[config.mk]
export PLATFORM = asap7
export DESIGN_NAME = vend_dispense_ctrl_flat
export DESIGN_NICKNAME = d
export VERILOG_FILES = /design/src/rtl/vend_dispense_if.sv /design/src/rtl/vend_dispense_ctrl.sv /design/src/flat_wrapper.sv
export SDC_FILE = /design/constraint.sdc
export NUM_CORES = 1
export LEC_CHECK = 0
export BUFFER_PORTS_ARGS = -buffer_cell BUFx4_ASAP7_75t_R
export CORE_UTILIZATION = 45
export CORNER = BC
export CTS_BUF_LIST = BUFx8_ASAP7_75t_R
export DETAILED_ROUTE_END_ITERATION = 10
export PLACE_DENSITY = 0.67
export SYNTH_ARGS = -nofsm -noshare
export SYNTH_HDL_FRONTEND = slang
export SYNTH_SLANG_ARGS = --single-unit
[constraint.sdc]
# times in ps, capacitances in fF
create_clock -name clk -period 220 [get_ports clk]
set_input_delay 11 -clock clk [delete_from_list [all_inputs] [get_ports clk]]
set_output_delay 11 -clock clk [all_outputs]
set_load 0.5 [all_outputs]
[src/rtl/vend_dispense_if.sv]
// Handshake bundle between the vending FSM / actuator side and vend_dispense_ctrl.
// COIN_COUNT_EN adds the coins_paid counter output.
interface vend_dispense_if #(
    parameter int CAMBIO_W = 5
);
    logic                listo;
    logic [1:0]          producto;
    logic [CAMBIO_W-1:0] cambio;
    logic [2:0]          hopper_empty;
    logic                coin_ack;
    logic                clear_fault;
    logic [2:0]          motor_en;
    logic [2:0]          coin_eject;
    logic                busy;
    logic                done;
    logic                fault;
    logic [CAMBIO_W-1:0] pendiente;
`ifdef COIN_COUNT_EN
    logic [7:0]          coins_paid;
`endif

    modport master (
        output listo, producto, cambio, hopper_empty, coin_ack, clear_fault,
        input  motor_en, coin_eject, busy, done, fault, pendiente
`ifdef COIN_COUNT_EN
        , input coins_paid
`endif
    );

    modport slave (
        input  listo, producto, cambio, hopper_empty, coin_ack, clear_fault,
        output motor_en, coin_eject, busy, done, fault, pendiente
`ifdef COIN_COUNT_EN
        , output coins_paid
`endif
    );
endinterface

[src/rtl/vend_dispense_ctrl.sv]
// Product motor and greedy change-payout sequencer (4/2/1 hoppers, per-coin ack with timeout).
// Optional macro COIN_COUNT_EN adds a saturating count of accepted coins on coins_paid.
module vend_dispense_ctrl #(
    parameter int CAMBIO_W     = 5,
    parameter int MOTOR_CYCLES = 8,
    parameter int ACK_TIMEOUT  = 16
) (
    input  logic             clk,
    input  logic             rst,
    vend_dispense_if.slave   bus
);
    localparam int MOT_W = $clog2(MOTOR_CYCLES + 1);
    localparam int TMO_W = $clog2(ACK_TIMEOUT + 1);

    typedef enum logic [2:0] {
        ST_IDLE     = 3'd0,
        ST_MOTOR    = 3'd1,
        ST_SELECT   = 3'd2,
        ST_EJECT    = 3'd3,
        ST_WAIT_ACK = 3'd4,
        ST_DONE     = 3'd5,
        ST_FAULT    = 3'd6
    } state_t;

    state_t              state_r, state_s;
    logic [1:0]          prod_r, prod_s;
    logic [CAMBIO_W-1:0] pend_r, pend_s;
    logic [2:0]          coin_r, coin_s;
    logic [MOT_W-1:0]    mot_cnt_r, mot_cnt_s;
    logic [TMO_W-1:0]    tmo_cnt_r, tmo_cnt_s;
    logic [2:0]          motor_en_r, motor_en_s;
    logic [2:0]          coin_eject_r, coin_eject_s;
    logic                busy_r, busy_s;
    logic                done_r, done_s;
    logic                fault_r, fault_s;

    function automatic logic [2:0] prod_onehot(input logic [1:0] p);
        logic [2:0] oh;
        case (p)
            2'b01:   oh = 3'b001;
            2'b10:   oh = 3'b010;
            2'b11:   oh = 3'b100;
            default: oh = 3'b000;
        endcase
        return oh;
    endfunction

    // Next-state, datapath and next-output decode; coin one-hot doubles as its value.
    always_comb begin
        state_s   = state_r;
        prod_s    = prod_r;
        pend_s    = pend_r;
        coin_s    = coin_r;
        mot_cnt_s = mot_cnt_r;
        tmo_cnt_s = tmo_cnt_r;
        case (state_r)
            ST_IDLE: begin
                if (bus.listo) begin
                    prod_s = bus.producto;
                    pend_s = bus.cambio;
                    if (bus.producto != 2'b00) begin
                        state_s   = ST_MOTOR;
                        mot_cnt_s = MOT_W'(MOTOR_CYCLES - 1);
                    end else begin
                        state_s = ST_SELECT;
                    end
                end else begin
                    state_s = ST_IDLE;
                end
            end
            ST_MOTOR: begin
                if (mot_cnt_r == {MOT_W{1'b0}}) begin
                    state_s = ST_SELECT;
                end else begin
                    mot_cnt_s = mot_cnt_r - MOT_W'(1);
                end
            end
            ST_SELECT: begin
                if (pend_r == {CAMBIO_W{1'b0}}) begin
                    state_s = ST_DONE;
                end else if ((pend_r >= CAMBIO_W'(4)) && !bus.hopper_empty[2]) begin
                    coin_s  = 3'b100;
                    state_s = ST_EJECT;
                end else if ((pend_r >= CAMBIO_W'(2)) && !bus.hopper_empty[1]) begin
                    coin_s  = 3'b010;
                    state_s = ST_EJECT;
                end else if (!bus.hopper_empty[0]) begin
                    coin_s  = 3'b001;
                    state_s = ST_EJECT;
                end else begin
                    state_s = ST_FAULT;
                end
            end
            ST_EJECT: begin
                tmo_cnt_s = {TMO_W{1'b0}};
                state_s   = ST_WAIT_ACK;
            end
            ST_WAIT_ACK: begin
                if (bus.coin_ack) begin
                    pend_s  = pend_r - CAMBIO_W'(coin_r);
                    state_s = ST_SELECT;
                end else if (tmo_cnt_r == TMO_W'(ACK_TIMEOUT - 1)) begin
                    state_s = ST_FAULT;
                end else begin
                    tmo_cnt_s = tmo_cnt_r + TMO_W'(1);
                end
            end
            ST_DONE: begin
                state_s = ST_IDLE;
            end
            ST_FAULT: begin
                if (bus.clear_fault) begin
                    pend_s  = {CAMBIO_W{1'b0}};
                    state_s = ST_IDLE;
                end else begin
                    state_s = ST_FAULT;
                end
            end
            default: begin
                state_s = ST_IDLE;
            end
        endcase

        motor_en_s   = (state_s == ST_MOTOR) ? prod_onehot(prod_s) : 3'b000;
        coin_eject_s = (state_s == ST_EJECT) ? coin_s : 3'b000;
        busy_s       = (state_s != ST_IDLE);
        done_s       = (state_s == ST_DONE);
        fault_s      = (state_s == ST_FAULT);
    end

    // State, datapath and registered outputs.
    always_ff @(posedge clk) begin
        if (rst) begin
            state_r      <= ST_IDLE;
            prod_r       <= 2'b00;
            pend_r       <= {CAMBIO_W{1'b0}};
            coin_r       <= 3'b000;
            mot_cnt_r    <= {MOT_W{1'b0}};
            tmo_cnt_r    <= {TMO_W{1'b0}};
            motor_en_r   <= 3'b000;
            coin_eject_r <= 3'b000;
            busy_r       <= 1'b0;
            done_r       <= 1'b0;
            fault_r      <= 1'b0;
        end else begin
            state_r      <= state_s;
            prod_r       <= prod_s;
            pend_r       <= pend_s;
            coin_r       <= coin_s;
            mot_cnt_r    <= mot_cnt_s;
            tmo_cnt_r    <= tmo_cnt_s;
            motor_en_r   <= motor_en_s;
            coin_eject_r <= coin_eject_s;
            busy_r       <= busy_s;
            done_r       <= done_s;
            fault_r      <= fault_s;
        end
    end

    assign bus.motor_en   = motor_en_r;
    assign bus.coin_eject = coin_eject_r;
    assign bus.busy       = busy_r;
    assign bus.done       = done_r;
    assign bus.fault      = fault_r;
    assign bus.pendiente  = pend_r;

`ifdef COIN_COUNT_EN
    logic [7:0] coins_r;

    // Saturating count of coins confirmed by the hoppers; survives clear_fault.
    always_ff @(posedge clk) begin
        if (rst) begin
            coins_r <= 8'd0;
        end else if ((state_r == ST_WAIT_ACK) && bus.coin_ack && (coins_r != 8'd255)) begin
            coins_r <= coins_r + 8'd1;
        end else begin
            coins_r <= coins_r;
        end
    end

    assign bus.coins_paid = coins_r;
`endif
endmodule
[src/flat_wrapper.sv]
// flat-port wrapper written by rule: the top's interface ports become plain ports
module vend_dispense_ctrl_flat 
#(
    parameter int CAMBIO_W     = 5,
    parameter int MOTOR_CYCLES = 8,
    parameter int ACK_TIMEOUT  = 16
)
  (clk, rst, bus_listo, bus_producto, bus_cambio, bus_hopper_empty, bus_coin_ack, bus_clear_fault, bus_motor_en, bus_coin_eject, bus_busy, bus_done, bus_fault, bus_pendiente);
  vend_dispense_if #(.CAMBIO_W(CAMBIO_W)) bus_i ();
  input  logic clk;
  input  logic rst;
  input wire logic [$bits(bus_i.listo)-1:0] bus_listo;
  input wire logic [$bits(bus_i.producto)-1:0] bus_producto;
  input wire logic [$bits(bus_i.cambio)-1:0] bus_cambio;
  input wire logic [$bits(bus_i.hopper_empty)-1:0] bus_hopper_empty;
  input wire logic [$bits(bus_i.coin_ack)-1:0] bus_coin_ack;
  input wire logic [$bits(bus_i.clear_fault)-1:0] bus_clear_fault;
  output wire logic [$bits(bus_i.motor_en)-1:0] bus_motor_en;
  output wire logic [$bits(bus_i.coin_eject)-1:0] bus_coin_eject;
  output wire logic [$bits(bus_i.busy)-1:0] bus_busy;
  output wire logic [$bits(bus_i.done)-1:0] bus_done;
  output wire logic [$bits(bus_i.fault)-1:0] bus_fault;
  output wire logic [$bits(bus_i.pendiente)-1:0] bus_pendiente;
  assign bus_i.listo = bus_listo;
  assign bus_i.producto = bus_producto;
  assign bus_i.cambio = bus_cambio;
  assign bus_i.hopper_empty = bus_hopper_empty;
  assign bus_i.coin_ack = bus_coin_ack;
  assign bus_i.clear_fault = bus_clear_fault;
  assign bus_motor_en = bus_i.motor_en;
  assign bus_coin_eject = bus_i.coin_eject;
  assign bus_busy = bus_i.busy;
  assign bus_done = bus_i.done;
  assign bus_fault = bus_i.fault;
  assign bus_pendiente = bus_i.pendiente;
  vend_dispense_ctrl #(.CAMBIO_W(CAMBIO_W), .MOTOR_CYCLES(MOTOR_CYCLES), .ACK_TIMEOUT(ACK_TIMEOUT)) u_core (.clk(clk), .rst(rst), .bus(bus_i));
endmodule
==> metrics.txt, run 1 <==
outcome finished clean; post-cts gate resize count 0; Post-CTS Hold Fix Bufs 3; share of final-layout standard cells stronger than drive strength 1 32.2%; static leakage 18.1 nW; Max clock buf depth 2; Clk Latency, worst-skew pair 35 ps; critical path capture point type register; die boundary height 9.30 um; Vias per Instance 6.32; setup-violating endpoint count in the final report 0; clock-pin slew of the registers on the worst-case setup and hold paths 11 ps; net count of the mapped netlist 215; post-synthesis sequential element count 31; remaining max-slew budget at the tightest pin 77.9%; starting utilization of the core area 47.2%; maximum clock rate 5140 MHz; largest cells by area after synthesis DFFHQNx1_ASAP7_75t_R 38%, INVx1_ASAP7_75t_R 6.7%, NAND2x1_ASAP7_75t_R 5.1%, NOR2x1_ASAP7_75t_R 4.7%, OA211x2_ASAP7_75t_R 4.4%; final count of hold timing violations 0; simple-gate share of the synthesized area 25.2%; Die Width 9.30 um; share of synthesized flip-flops with an asynchronous set or reset 0%; router iterations before antenna repair 3; Final Max Tran Viols 0; prevailing post-synth register cell DFFHQNx1_ASAP7_75t_R; Worst Slack Setup Final 25.4 ps; Detailed Route WL 428 um; Critical R2R Capture u_core.bus.pendiente[3]$_SDFFE_PP0P_; total number of placement rows 26; share of the synthesized area in compound gates (AO/OA/AOI/OAI) 25.2%; TritonCTS sink count 31; xor and xnor fraction of the mapped netlist area 0%; antenna cells 0; die area 86.5 sq um; Power Density 34000 nW/um^2; final cell count without fillers 285; peak supply drop 7310 uV; register-to-register setup slack 25 ps; multi-input combinational cell area 12.5 sq um; area post-placement 28.0 sq um; count of maximum capacitance violations 0; required time of the critical path 254 ps; clock period minus final worst setup slack 195 ps; final period utilization 88.5%; timing endpoint of the critical path u_core.bus.pendiente[3]$_SDFFE_PP0P_; total gr overflow 0; post-route setup TNS 0 ps; global-route wire length before repair 730 um; average wire per standard cell 1.50 um; # nets final 249; post-CTS setup buffer count 0; syn_area_per_cell 0.121 sq um; FF-to-FF path depth 8; Layout area overhead 22.7%; TritonCTS clock tree built; number of placed cells counting well taps 274; post-synthesis cell count 198; measured slew at the worst slew-check pin 70.6 ps; Floorplan Core Area 50.8 sq um; launching element of the worst setup path u_core.coin_r[0]$_SDFF_PP0_; critical-path maximum fanout 3; combinational family with the most area after synthesis compound AO/OA/AOI/OAI gates; cell-by-cell trace of the critical path INVx1, NAND2x1, FAx1, FAx1, INVx1, AO32x1, AND2x2, AO32x1; cell with the largest stage delay on the worst path DFFHQNx1_ASAP7_75t_R; I/O Buffers 28; clk_skew 1.43 ps; total of warnings raised by yosys 1; crit path kind register to register; number of unique standard cell types used by synthesis 28; netlist area before placement 24.0 sq um; critical path launch point type register; H-Tree Level Count 2; total number of vias 1801; Filler Cells Inserted 276; total power 0.00100 W; placed wire-length estimate 335 um; IO Count 29; clock root buffer BUFx8_ASAP7_75t_R; sequential area share after synthesis 37.7%; setup slack after placement 21.6 ps; DRC violation count after routing 0; routability cong. 0.516; area share of the largest cell type after synthesis 37.7%; unrepaired setup endpoints after global routing false; via count of the first global-routing pass 1694; Adder-Cell Fraction of Synth Area 1.70%; worst reg2reg startpoint u_core.coin_r[0]$_SDFF_PP0_; remaining antenna violation count 0; library cell occupying the most area in the post-synthesis netlist DFFHQNx1_ASAP7_75t_R; Slowest Stage Delay on Critical Path 45 ps; Detailed Route Iter0 Violations 39; worst path arrival time 228 ps; number of buffers created by CTS 5; maximum number of pins on one net before global-route repair 19; Hold WC Path Type primary input to register; area used by sequential logic in the layout 9.04 sq um; all-layer global routing usage 6.40%; cell area after layout 29.4 sq um
[routing by layer]
metal  GRT usage (%)  routed length, um  vias to the layer above
M7                 0                  0                        -
M6                 0                  0                        0
M5              2.01                 13                        0
M4              2.44                 32                       15
M3              11.7                197                       90
M2              15.1                184                      958
M1                 -                  -                      738
[worst min path at each step]
| stage | from | endpoint | slack (ps) | cells after the start |
|---|---|---|---|---|
| floorplan | bus_hopper_empty[0] | u_core.bus.coin_eject[0]$_SDFF_PP0_ | 15 | 2 |
| global placement | bus_hopper_empty[2] | u_core.bus.coin_eject[2]$_SDFF_PP0_ | 33 | 3 |
| finish | bus_coin_ack | u_core.tmo_cnt_r[3]$_SDFFE_PP0P_ | 4 | 3 |
| detailed placement | bus_hopper_empty[2] | u_core.bus.coin_eject[2]$_SDFF_PP0_ | 33 | 3 |
| global route | bus_coin_ack | u_core.tmo_cnt_r[3]$_SDFFE_PP0P_ | 3 | 3 |
| CTS | bus_coin_ack | u_core.tmo_cnt_r[3]$_SDFFE_PP0P_ | 4 | 3 |
[synthesized netlist by cell type, types with 2 or more instances]
master                count
AO221x1_ASAP7_75t_R       2
INVx1_ASAP7_75t_R        37
OR3x1_ASAP7_75t_R         3
AND3x1_ASAP7_75t_R       10
BUFx2_ASAP7_75t_R         6
BUFx3_ASAP7_75t_R         2
AOI21x1_ASAP7_75t_R       7
OA21x2_ASAP7_75t_R        8
OR4x1_ASAP7_75t_R         6
AND2x2_ASAP7_75t_R        5
OR2x2_ASAP7_75t_R         6
AO21x1_ASAP7_75t_R       10
DFFHQNx1_ASAP7_75t_R     31
OAI21x1_ASAP7_75t_R       5
AND5x1_ASAP7_75t_R        3
NAND2x1_ASAP7_75t_R      14
FAx1_ASAP7_75t_R          2
AND4x1_ASAP7_75t_R        5
AO32x1_ASAP7_75t_R        6
NOR2x1_ASAP7_75t_R       13
AOI211x1_ASAP7_75t_R      2
OA211x2_ASAP7_75t_R       9
[flip-flops by register name, summed over array words and instances, names as in the netlist]
| signal | flops |
|---|---|
| u_core.coin_r | 3 |
| u_core.tmo_cnt_r | 5 |
| u_core.bus.motor_en | 3 |
| u_core.bus.busy | 1 |
| u_core.mot_cnt_r | 4 |
| u_core.bus.done | 1 |
| u_core.bus.fault | 1 |
| u_core.bus.pendiente | 5 |
| u_core.state_r | 3 |
| u_core.prod_r | 2 |
| u_core.bus.coin_eject | 3 |
[placed cells by master, fill, tap and decap left out, drive strengths merged]
master,instances
OR4,6
AND2,5
AO21,10
NAND2,14
AND3,10
AO32,6
DFFHQN,31
OA21,8
NOR2,13
OAI21,5
AND4,5
OA31,1
OR3,4
AO221,2
AOI21,7
BUF,42
OA211,9
AOI221,1
OR2,6
INV,40
FA,2
AOI22,1
AND5,3
AOI211,2
[logic make-up after synthesis]
kind of cell	count (synthesis)
and+or+nand+nor	66
AOI/OAI and AO/OA	52
buffers and inverters	47
DFF	31
adders and majority gates	2
[through the flow]
step / hold slack (ps) / utilization, %
final: 3.82 / 58.0
after global routing: 3.24 / 58.0
after CTS: 3.78 / 58.0
after detailed placement: 32.9 / 55.2
after global placement: 33.1 / 55.2
after floorplan: 14.7 / -
[power by group]
group | leakage (nW) | switching, W | total, W | internal (W)
clock network | 0.995 | 0.0000821 | 0.000209 | 0.000127
registers | 5.06 | 0.0000514 | 0.000348 | 0.000297
logic | 12.0 | 0.000227 | 0.000444 | 0.000218
[cell type report]
class | instances | area share [%]
multi-input cells | 120 | 42.4
flip-flops and latches | 31 | 30.7
repair buffers | 36 | 11.9
inverters | 38 | 5.75
well taps | 52 | 5.15
clock buffers | 6 | 3.57
clock inverters | 2 | 0.446
[worst max-delay path, delay by kind of cell, from the launching register on]
kind / cells / cell delay, ps
DFF: 1 / 45
and+or+nand+nor: 2 / 26
buffers and inverters: 2 / 27
adders and majority gates: 2 / 49
AOI/OAI and AO/OA: 2 / 44
Note: power is estimated with default switching activity, not from simulation.
==> run 2, diff against run 1 <==
Settings changed: BUFFER_PORTS_ARGS -buffer_cell BUFx4_ASAP7_75t_R to -buffer_cell BUFx2_ASAP7_75t_R, CORE_MARGIN set to 1.5, MAX_ROUTING_LAYER set to M5.
==> metrics.txt, run 2 (synthesis results as in run 1) <==
clock root buffer BUFx8_ASAP7_75t_R (unchanged); maximum number of pins on one net before global-route repair 19 (unchanged); total number of placement rows 26 (unchanged); Vias per Instance 6.08 (was 6.32); die boundary height 10.3 um (was 9.30 um); Layout area overhead 19.4% (was 22.7%); final cell count without fillers 284 (was 285); I/O Buffers 28 (unchanged); # nets final 248 (was 249); clock period minus final worst setup slack 193 ps (was 195 ps); Slowest Stage Delay on Critical Path 60 ps (was 45 ps); register-to-register setup slack 27 ps (was 25 ps); critical path capture point type register (unchanged); GRT M3 Usage 8.80% (was 11.7%); worst path arrival time 221 ps (was 228 ps); total gr overflow 0 (unchanged); TritonCTS clock tree built (unchanged); die area 106 sq um (was 86.5 sq um); Max clock buf depth 2 (unchanged); outcome finished clean (unchanged); crit path kind register to register (unchanged); layer with the highest usage M2 (unchanged); Clk Latency, worst-skew pair 35 ps (about the same); global routing usage on M2 11.7% (was 15.1%); routability cong. 0.540 (was 0.516); measured slew at the worst slew-check pin 75.8 ps (was 70.6 ps); Final Max Tran Viols 0 (unchanged); average wire per standard cell 1.52 um (was 1.50 um); number of placed cells counting well taps 274 (unchanged); starting utilization of the core area 47.2% (unchanged); static leakage 17.2 nW (was 18.1 nW); setup-violating endpoint count in the final report 0 (unchanged); power share of the combinational group 41.9% (was 44.4%); router iterations before antenna repair 4 (was 3); final count of hold timing violations 0 (unchanged); placed wire-length estimate 336 um (was 335 um); antenna cells 0 (unchanged); end point of the most critical hold path u_core.tmo_cnt_r[3]$_SDFFE_PP0P_ (unchanged); DRC violation count after routing 0 (unchanged); clk_skew 1.72 ps (was 1.43 ps); number of buffers created by CTS 5 (unchanged); Detailed Route WL 432 um (was 428 um); Die Width 10.3 um (was 9.30 um); unrepaired setup endpoints after global routing false (unchanged); critical path launch point type register (unchanged); all-layer global routing usage 6.57% (was 6.40%); sequential fraction of design power 36.0% (was 34.8%); maximum clock rate 5190 MHz (was 5140 MHz); post-cts gate resize count 0 (unchanged); FF-to-FF path depth 5 (was 8); switching power 0.000351 W (was 0.000360 W); share of final-layout standard cells stronger than drive strength 1 31.5% (was 32.2%); clock network power share 22.2% (was 20.9%); commonest non-fill, non-tap cell in the layout INVx1_ASAP7_75t_R (unchanged); TritonCTS sink count 31 (unchanged); cell-by-cell trace of the critical path INVx3, AND4x1, AO21x1, AND5x1, OA31x2 (was INVx1, NAND2x1, FAx1, FAx1, INVx1, AO32x1, AND2x2, AO32x1); M4 track utilization from global routing 2.38% (was 2.44%); Detailed Route Iter0 Violations 33 (was 39); global-route wire length before repair 718 um (was 730 um); Hold WC Path Type primary input to register (unchanged); Critical R2R Capture u_core.tmo_cnt_r[2]$_SDFFE_PP0P_ (was u_core.bus.pendiente[3]$_SDFFE_PP0P_); critical-path maximum fanout 9 (was 3); remaining max-slew budget at the tightest pin 76.3% (was 77.9%); HP Start bus_coin_ack (unchanged); IO Count 29 (unchanged); cell with the largest stage delay on the worst path DFFHQNx1_ASAP7_75t_R (unchanged); count of maximum capacitance violations 0 (unchanged); Power Density 34700 nW/um^2 (was 34000 nW/um^2); commonest cells after routing, fill and taps aside 38 x INVx1_ASAP7_75t_R, 31 x DFFHQNx1_ASAP7_75t_R, 30 x BUFx2_ASAP7_75t_R (was 37 x INVx1_ASAP7_75t_R, 31 x DFFHQNx1_ASAP7_75t_R, 28 x BUFx4_ASAP7_75t_R); H-Tree Level Count 2 (unchanged); Floorplan Core Area 50.8 sq um (unchanged); hold-critical path depth 3 (unchanged); final period utilization 87.6% (was 88.5%); Internal Dissipation 0.000643 W (was 0.000641 W); sw frac 35.3% (was 36.0%); remaining antenna violation count 0 (unchanged); Filler Cells Inserted 284 (was 276); clock-pin slew of the registers on the worst-case setup and hold paths 11 ps (about the same); total number of vias 1728 (was 1801); worst reg2reg startpoint u_core.state_r[2]$_SDFF_PP0_ (was u_core.coin_r[0]$_SDFF_PP0_); via count of the first global-routing pass 1676 (was 1694); peak supply drop 8250 uV (was 7310 uV); post-route setup TNS 0 ps (unchanged); required time of the critical path 248 ps (was 254 ps)
==> run 2: changes by cell type in the layout (fill, tap and decap cells not counted) <==
cell               change
INVx3_ASAP7_75t_R      -1
INVx1_ASAP7_75t_R      +1
INVx2_ASAP7_75t_R      -1
BUFx4_ASAP7_75t_R     -28
BUFx2_ASAP7_75t_R     +27
BUFx8_ASAP7_75t_R      +1
==> run 2: power groups by stage <==
stage	logic, W	clock network (W)	registers, W
final	0.000416	0.000220	0.000358
after global routing	0.000438	0.000227	0.000361
after global placement	0.000416	0	0.000364
after CTS	0.000418	0.000222	0.000357
after floorplan	0.000376	0	0.000340
after detailed placement	0.000416	0	0.000363
==> run 2: layout make-up <==
cell class | count | area [sq um] | share of cell area (%)
flip-flops and latches | 31 | 9.04 | 31.6
well taps | 52 | 1.52 | 5.30
clock inverters | 1 | 0.0437 | 0.153
multi-input cells | 120 | 12.5 | 43.6
repair buffers | 35 | 2.62 | 9.16
clock buffers | 7 | 1.22 | 4.28
inverters | 38 | 1.69 | 5.91
==> run 2: stage by stage <==
step | setup WS (ps) | utilization, % | cell area, sq um | hold WS, ps | total power, W
2_1_floorplan | 29.1 | - | 24.0 | 14.7 | 0.000716
3_3_place_gp | 25.0 | 53.6 | 27.2 | 29.4 | 0.000780
3_5_place_dp | 22.7 | 53.6 | 27.2 | 29.3 | 0.000780
4_1_cts | 27.6 | 56.4 | 28.6 | 0.0190 | 0.000997
5_1_grt | 21.1 | 56.4 | 28.6 | 0.822 | 0.00103
6_report | 27.2 | 56.4 | 28.6 | 0.767 | 0.000994
==> run 2: how the worst max path moves through the flow <==
stage / cells past startpoint / end / start
after global placement: 8 / u_core.bus.pendiente[3]$_SDFFE_PP0P_ / u_core.coin_r[0]$_SDFF_PP0_
after global routing: 5 / u_core.tmo_cnt_r[2]$_SDFFE_PP0P_ / u_core.state_r[2]$_SDFF_PP0_
after floorplan: 5 / u_core.bus.fault$_SDFF_PP0_ / u_core.bus.pendiente[4]$_SDFFE_PP0P_
after detailed placement: 8 / u_core.bus.pendiente[3]$_SDFFE_PP0P_ / u_core.coin_r[0]$_SDFF_PP0_
final: 5 / u_core.tmo_cnt_r[2]$_SDFFE_PP0P_ / u_core.state_r[2]$_SDFF_PP0_
after CTS: 8 / u_core.bus.pendiente[3]$_SDFFE_PP0P_ / u_core.coin_r[0]$_SDFF_PP0_
==> run 2: per-layer routing <==
| layer | vias to the layer above | wire (um) |
|---|---|---|
| M6 | 0 | 0 |
| M5 | 0 | 16 |
| M7 | - | 0 |
| M4 | 17 | 41 |
| M2 | 880 | 187 |
| M1 | 736 | - |
| M3 | 95 | 187 |
==> run 2: repair_timing <==
action                                  CTS  global route
setup buffers                             0             0
hold buffers                              2             0
endpoints found under the setup margin    0             0
endpoints found under the hold margin     2             0
==> run 2: worst max-delay path: cells and delay by family (launching register included) <==
family,cells,cell delay (ps)
compound gates,2,45
buf+inv,1,15
flops,1,60
simple gates,2,64
==> run 3, diff against run 2 <==
Settings changed: CELL_PAD_IN_SITES_DETAIL_PLACEMENT set to 0, CELL_PAD_IN_SITES_GLOBAL_PLACEMENT set to 2, CORE_UTILIZATION 45 to 37, PLACE_DENSITY 0.67 to unset, PLACE_DENSITY_LB_ADDON set to 0.1.
==> metrics.txt, run 3 (synthesis results as in run 1) <==
switching power 0.000357 W (was 0.000351 W); remaining max-slew budget at the tightest pin 78.4% (was 76.3%); Post-CTS Hold Fix Bufs 3 (was 2); post-cts gate resize count 0 (unchanged); placed wire-length estimate 371 um (was 336 um); cell area after layout 29.1 sq um (was 28.6 sq um); die boundary height 11.1 um (was 10.3 um); DRC violation count after routing 0 (unchanged); total number of placement rows 29 (was 26); number of buffer and inverter stages on the critical path 1 (unchanged); Hold WC Path Type primary input to register (unchanged); Die Width 11.1 um (was 10.3 um); Internal Dissipation 0.000646 W (was 0.000643 W); total gr overflow 0 (unchanged); antenna cells 0 (unchanged); total number of vias 1806 (was 1728); Detailed Route Iter0 Violations 36 (was 33); remaining antenna violation count 0 (unchanged); clock root buffer BUFx8_ASAP7_75t_R (unchanged); static leakage 17.4 nW (was 17.2 nW); sw frac 35.6% (was 35.3%); end point of the most critical hold path u_core.bus.coin_eject[1]$_SDFF_PP0_ (was u_core.tmo_cnt_r[3]$_SDFFE_PP0P_); Clk Latency, worst-skew pair 36 ps (was 35 ps); Max clock buf depth 2 (unchanged); total power 0.00100 W (was 0.000994 W); commonest non-fill, non-tap cell in the layout INVx1_ASAP7_75t_R (unchanged); required time of the critical path 248 ps (about the same); peak supply drop 6360 uV (was 8250 uV); via count of the first global-routing pass 1714 (was 1676); maximum number of pins on one net before global-route repair 18 (was 19); critical path launch point type register (unchanged); sequential fraction of design power 35.5% (was 36.0%); Layout area overhead 21.2% (was 19.4%); worst reg2reg startpoint u_core.state_r[2]$_SDFF_PP0_ (unchanged); clk_skew 1.66 ps (was 1.72 ps); IO Count 29 (unchanged); H-Tree Level Count 2 (unchanged); Power Density 34500 nW/um^2 (was 34700 nW/um^2); I/O Buffers 28 (unchanged); TritonCTS sink count 31 (unchanged); router iterations before antenna repair 3 (was 4); count of maximum capacitance violations 0 (unchanged); Final Max Tran Viols 0 (unchanged); critical path capture point type register (unchanged); global-route wire length before repair 774 um (was 718 um); HP Start bus_hopper_empty[1] (was bus_coin_ack); all-layer global routing usage 6.41% (was 6.57%); worst path arrival time 221 ps (about the same); final count of hold timing violations 0 (unchanged); Vias per Instance 6.16 (was 6.08); routability cong. 0.545 (was 0.540); post-CTS setup buffer count 0 (unchanged); starting utilization of the core area 38.3% (was 47.2%); clock period minus final worst setup slack 194 ps (was 193 ps); measured slew at the worst slew-check pin 69.1 ps (was 75.8 ps); number of buffers created by CTS 5 (unchanged); commonest cells after routing, fill and taps aside 38 x INVx1_ASAP7_75t_R, 31 x BUFx2_ASAP7_75t_R, 31 x DFFHQNx1_ASAP7_75t_R (was 38 x INVx1_ASAP7_75t_R, 31 x DFFHQNx1_ASAP7_75t_R, 30 x BUFx2_ASAP7_75t_R); die area 122 sq um (was 106 sq um); outcome finished clean (unchanged); final period utilization 88.0% (was 87.6%); Final Util 46.4% (was 56.4%); setup-violating endpoint count in the final report 0 (unchanged); Detailed Route WL 476 um (was 432 um); Floorplan Core Area 62.6 sq um (was 50.8 sq um); power share of the combinational group 42.4% (was 41.9%); average wire per standard cell 1.62 um (was 1.52 um); Slowest Stage Delay on Critical Path 60 ps (about the same); worst hold slack across all endpoints 4.62 ps (was 0.767 ps); cell type group with the largest total delay on the critical path simple AND/OR/NAND/NOR gates (unchanged); cell-by-cell trace of the critical path INVx3, AND4x1, AO21x1, AND5x1, OA31x2 (unchanged); FF-to-FF path depth 5 (unchanged); critical-path maximum fanout 9 (unchanged); # nets final 251 (was 248); clock-pin slew of the registers on the worst-case setup and hold paths 11 ps (about the same); unrepaired setup endpoints after global routing false (unchanged); crit path kind register to register (unchanged); cell with the largest stage delay on the worst path DFFHQNx1_ASAP7_75t_R (unchanged); register-to-register setup slack 26 ps (was 27 ps); Critical R2R Capture u_core.tmo_cnt_r[2]$_SDFFE_PP0P_ (unchanged); area post-placement 27.6 sq um (was 27.2 sq um); clock network power share 22.1% (was 22.2%); post-route setup TNS 0 ps (unchanged); hold-critical path depth 4 (was 3); share of final-layout standard cells stronger than drive strength 1 32.3% (was 31.5%); TritonCTS clock tree built (unchanged); maximum clock rate 5160 MHz (was 5190 MHz)
[run 3: cell count changes in the layout (fill, tap and decap cells not counted)]
cell	change
BUFx2_ASAP7_75t_R	+1
BUFx3_ASAP7_75t_R	+2
[run 3: power by group through the flow]
stage          Sequential [W]  Clock (W)  Combinational, W
3_5_place_dp         0.000362          0          0.000425
4_1_cts              0.000356   0.000224          0.000428
2_1_floorplan        0.000340          0          0.000376
3_3_place_gp         0.000362          0          0.000423
5_1_grt              0.000360   0.000230          0.000447
6_report             0.000355   0.000222          0.000425
[run 3: tightest hold or removal path, stage by stage]
cell,delay (ps)
BUFx2_ASAP7_75t_R,12
AO21x1_ASAP7_75t_R,11
OR4x1_ASAP7_75t_R,10
INVx1_ASAP7_75t_R,6
[run 3: final cells by class]
| cell class | instances | area (sq um) |
|---|---|---|
| fillers | 338 | 33.5 |
| multi-input cells | 120 | 12.5 |
| flip-flops and latches | 31 | 9.04 |
| repair buffers | 38 | 2.87 |
| inverters | 38 | 1.69 |
| well taps | 58 | 1.69 |
| clock buffers | 7 | 1.22 |
| clock inverters | 1 | 0.0437 |
[run 3: per-stage QoR]
| stage | instances | worst slack (ps) |
|---|---|---|
| 3_5_place_dp | 282 | 21.3 |
| 2_1_floorplan | 198 | 29.1 |
| 4_1_cts | 293 | 26.6 |
| 5_1_grt | 293 | 20.5 |
| 6_report | 293 | 26.3 |
| 3_3_place_gp | 282 | 24.2 |
[run 3: per-layer routing]
| layer | vias up | global-route usage [%] | wire (um) |
|---|---|---|---|
| M7 | - | - | 0 |
| M6 | 0 | - | 0 |
| M5 | 0 | 2.19 | 19 |
| M4 | 16 | 2.02 | 43 |
| M3 | 97 | 8.87 | 209 |
| M2 | 951 | 11.1 | 203 |
| M1 | 742 | - | - |
[run 3: worst max path at each step]
stage	to	slack [ps]	cells past startpoint	start
after floorplan	u_core.bus.fault$_SDFF_PP0_	29	5	u_core.bus.pendiente[4]$_SDFFE_PP0P_
after global placement	u_core.bus.pendiente[3]$_SDFFE_PP0P_	24	8	u_core.coin_r[0]$_SDFF_PP0_
after detailed placement	u_core.bus.pendiente[3]$_SDFFE_PP0P_	21	8	u_core.coin_r[0]$_SDFF_PP0_
after CTS	u_core.bus.pendiente[3]$_SDFFE_PP0P_	27	8	u_core.coin_r[0]$_SDFF_PP0_
after global routing	u_core.bus.pendiente[3]$_SDFFE_PP0P_	21	8	u_core.coin_r[0]$_SDFF_PP0_
final	u_core.tmo_cnt_r[2]$_SDFFE_PP0P_	26	5	u_core.state_r[2]$_SDFF_PP0_
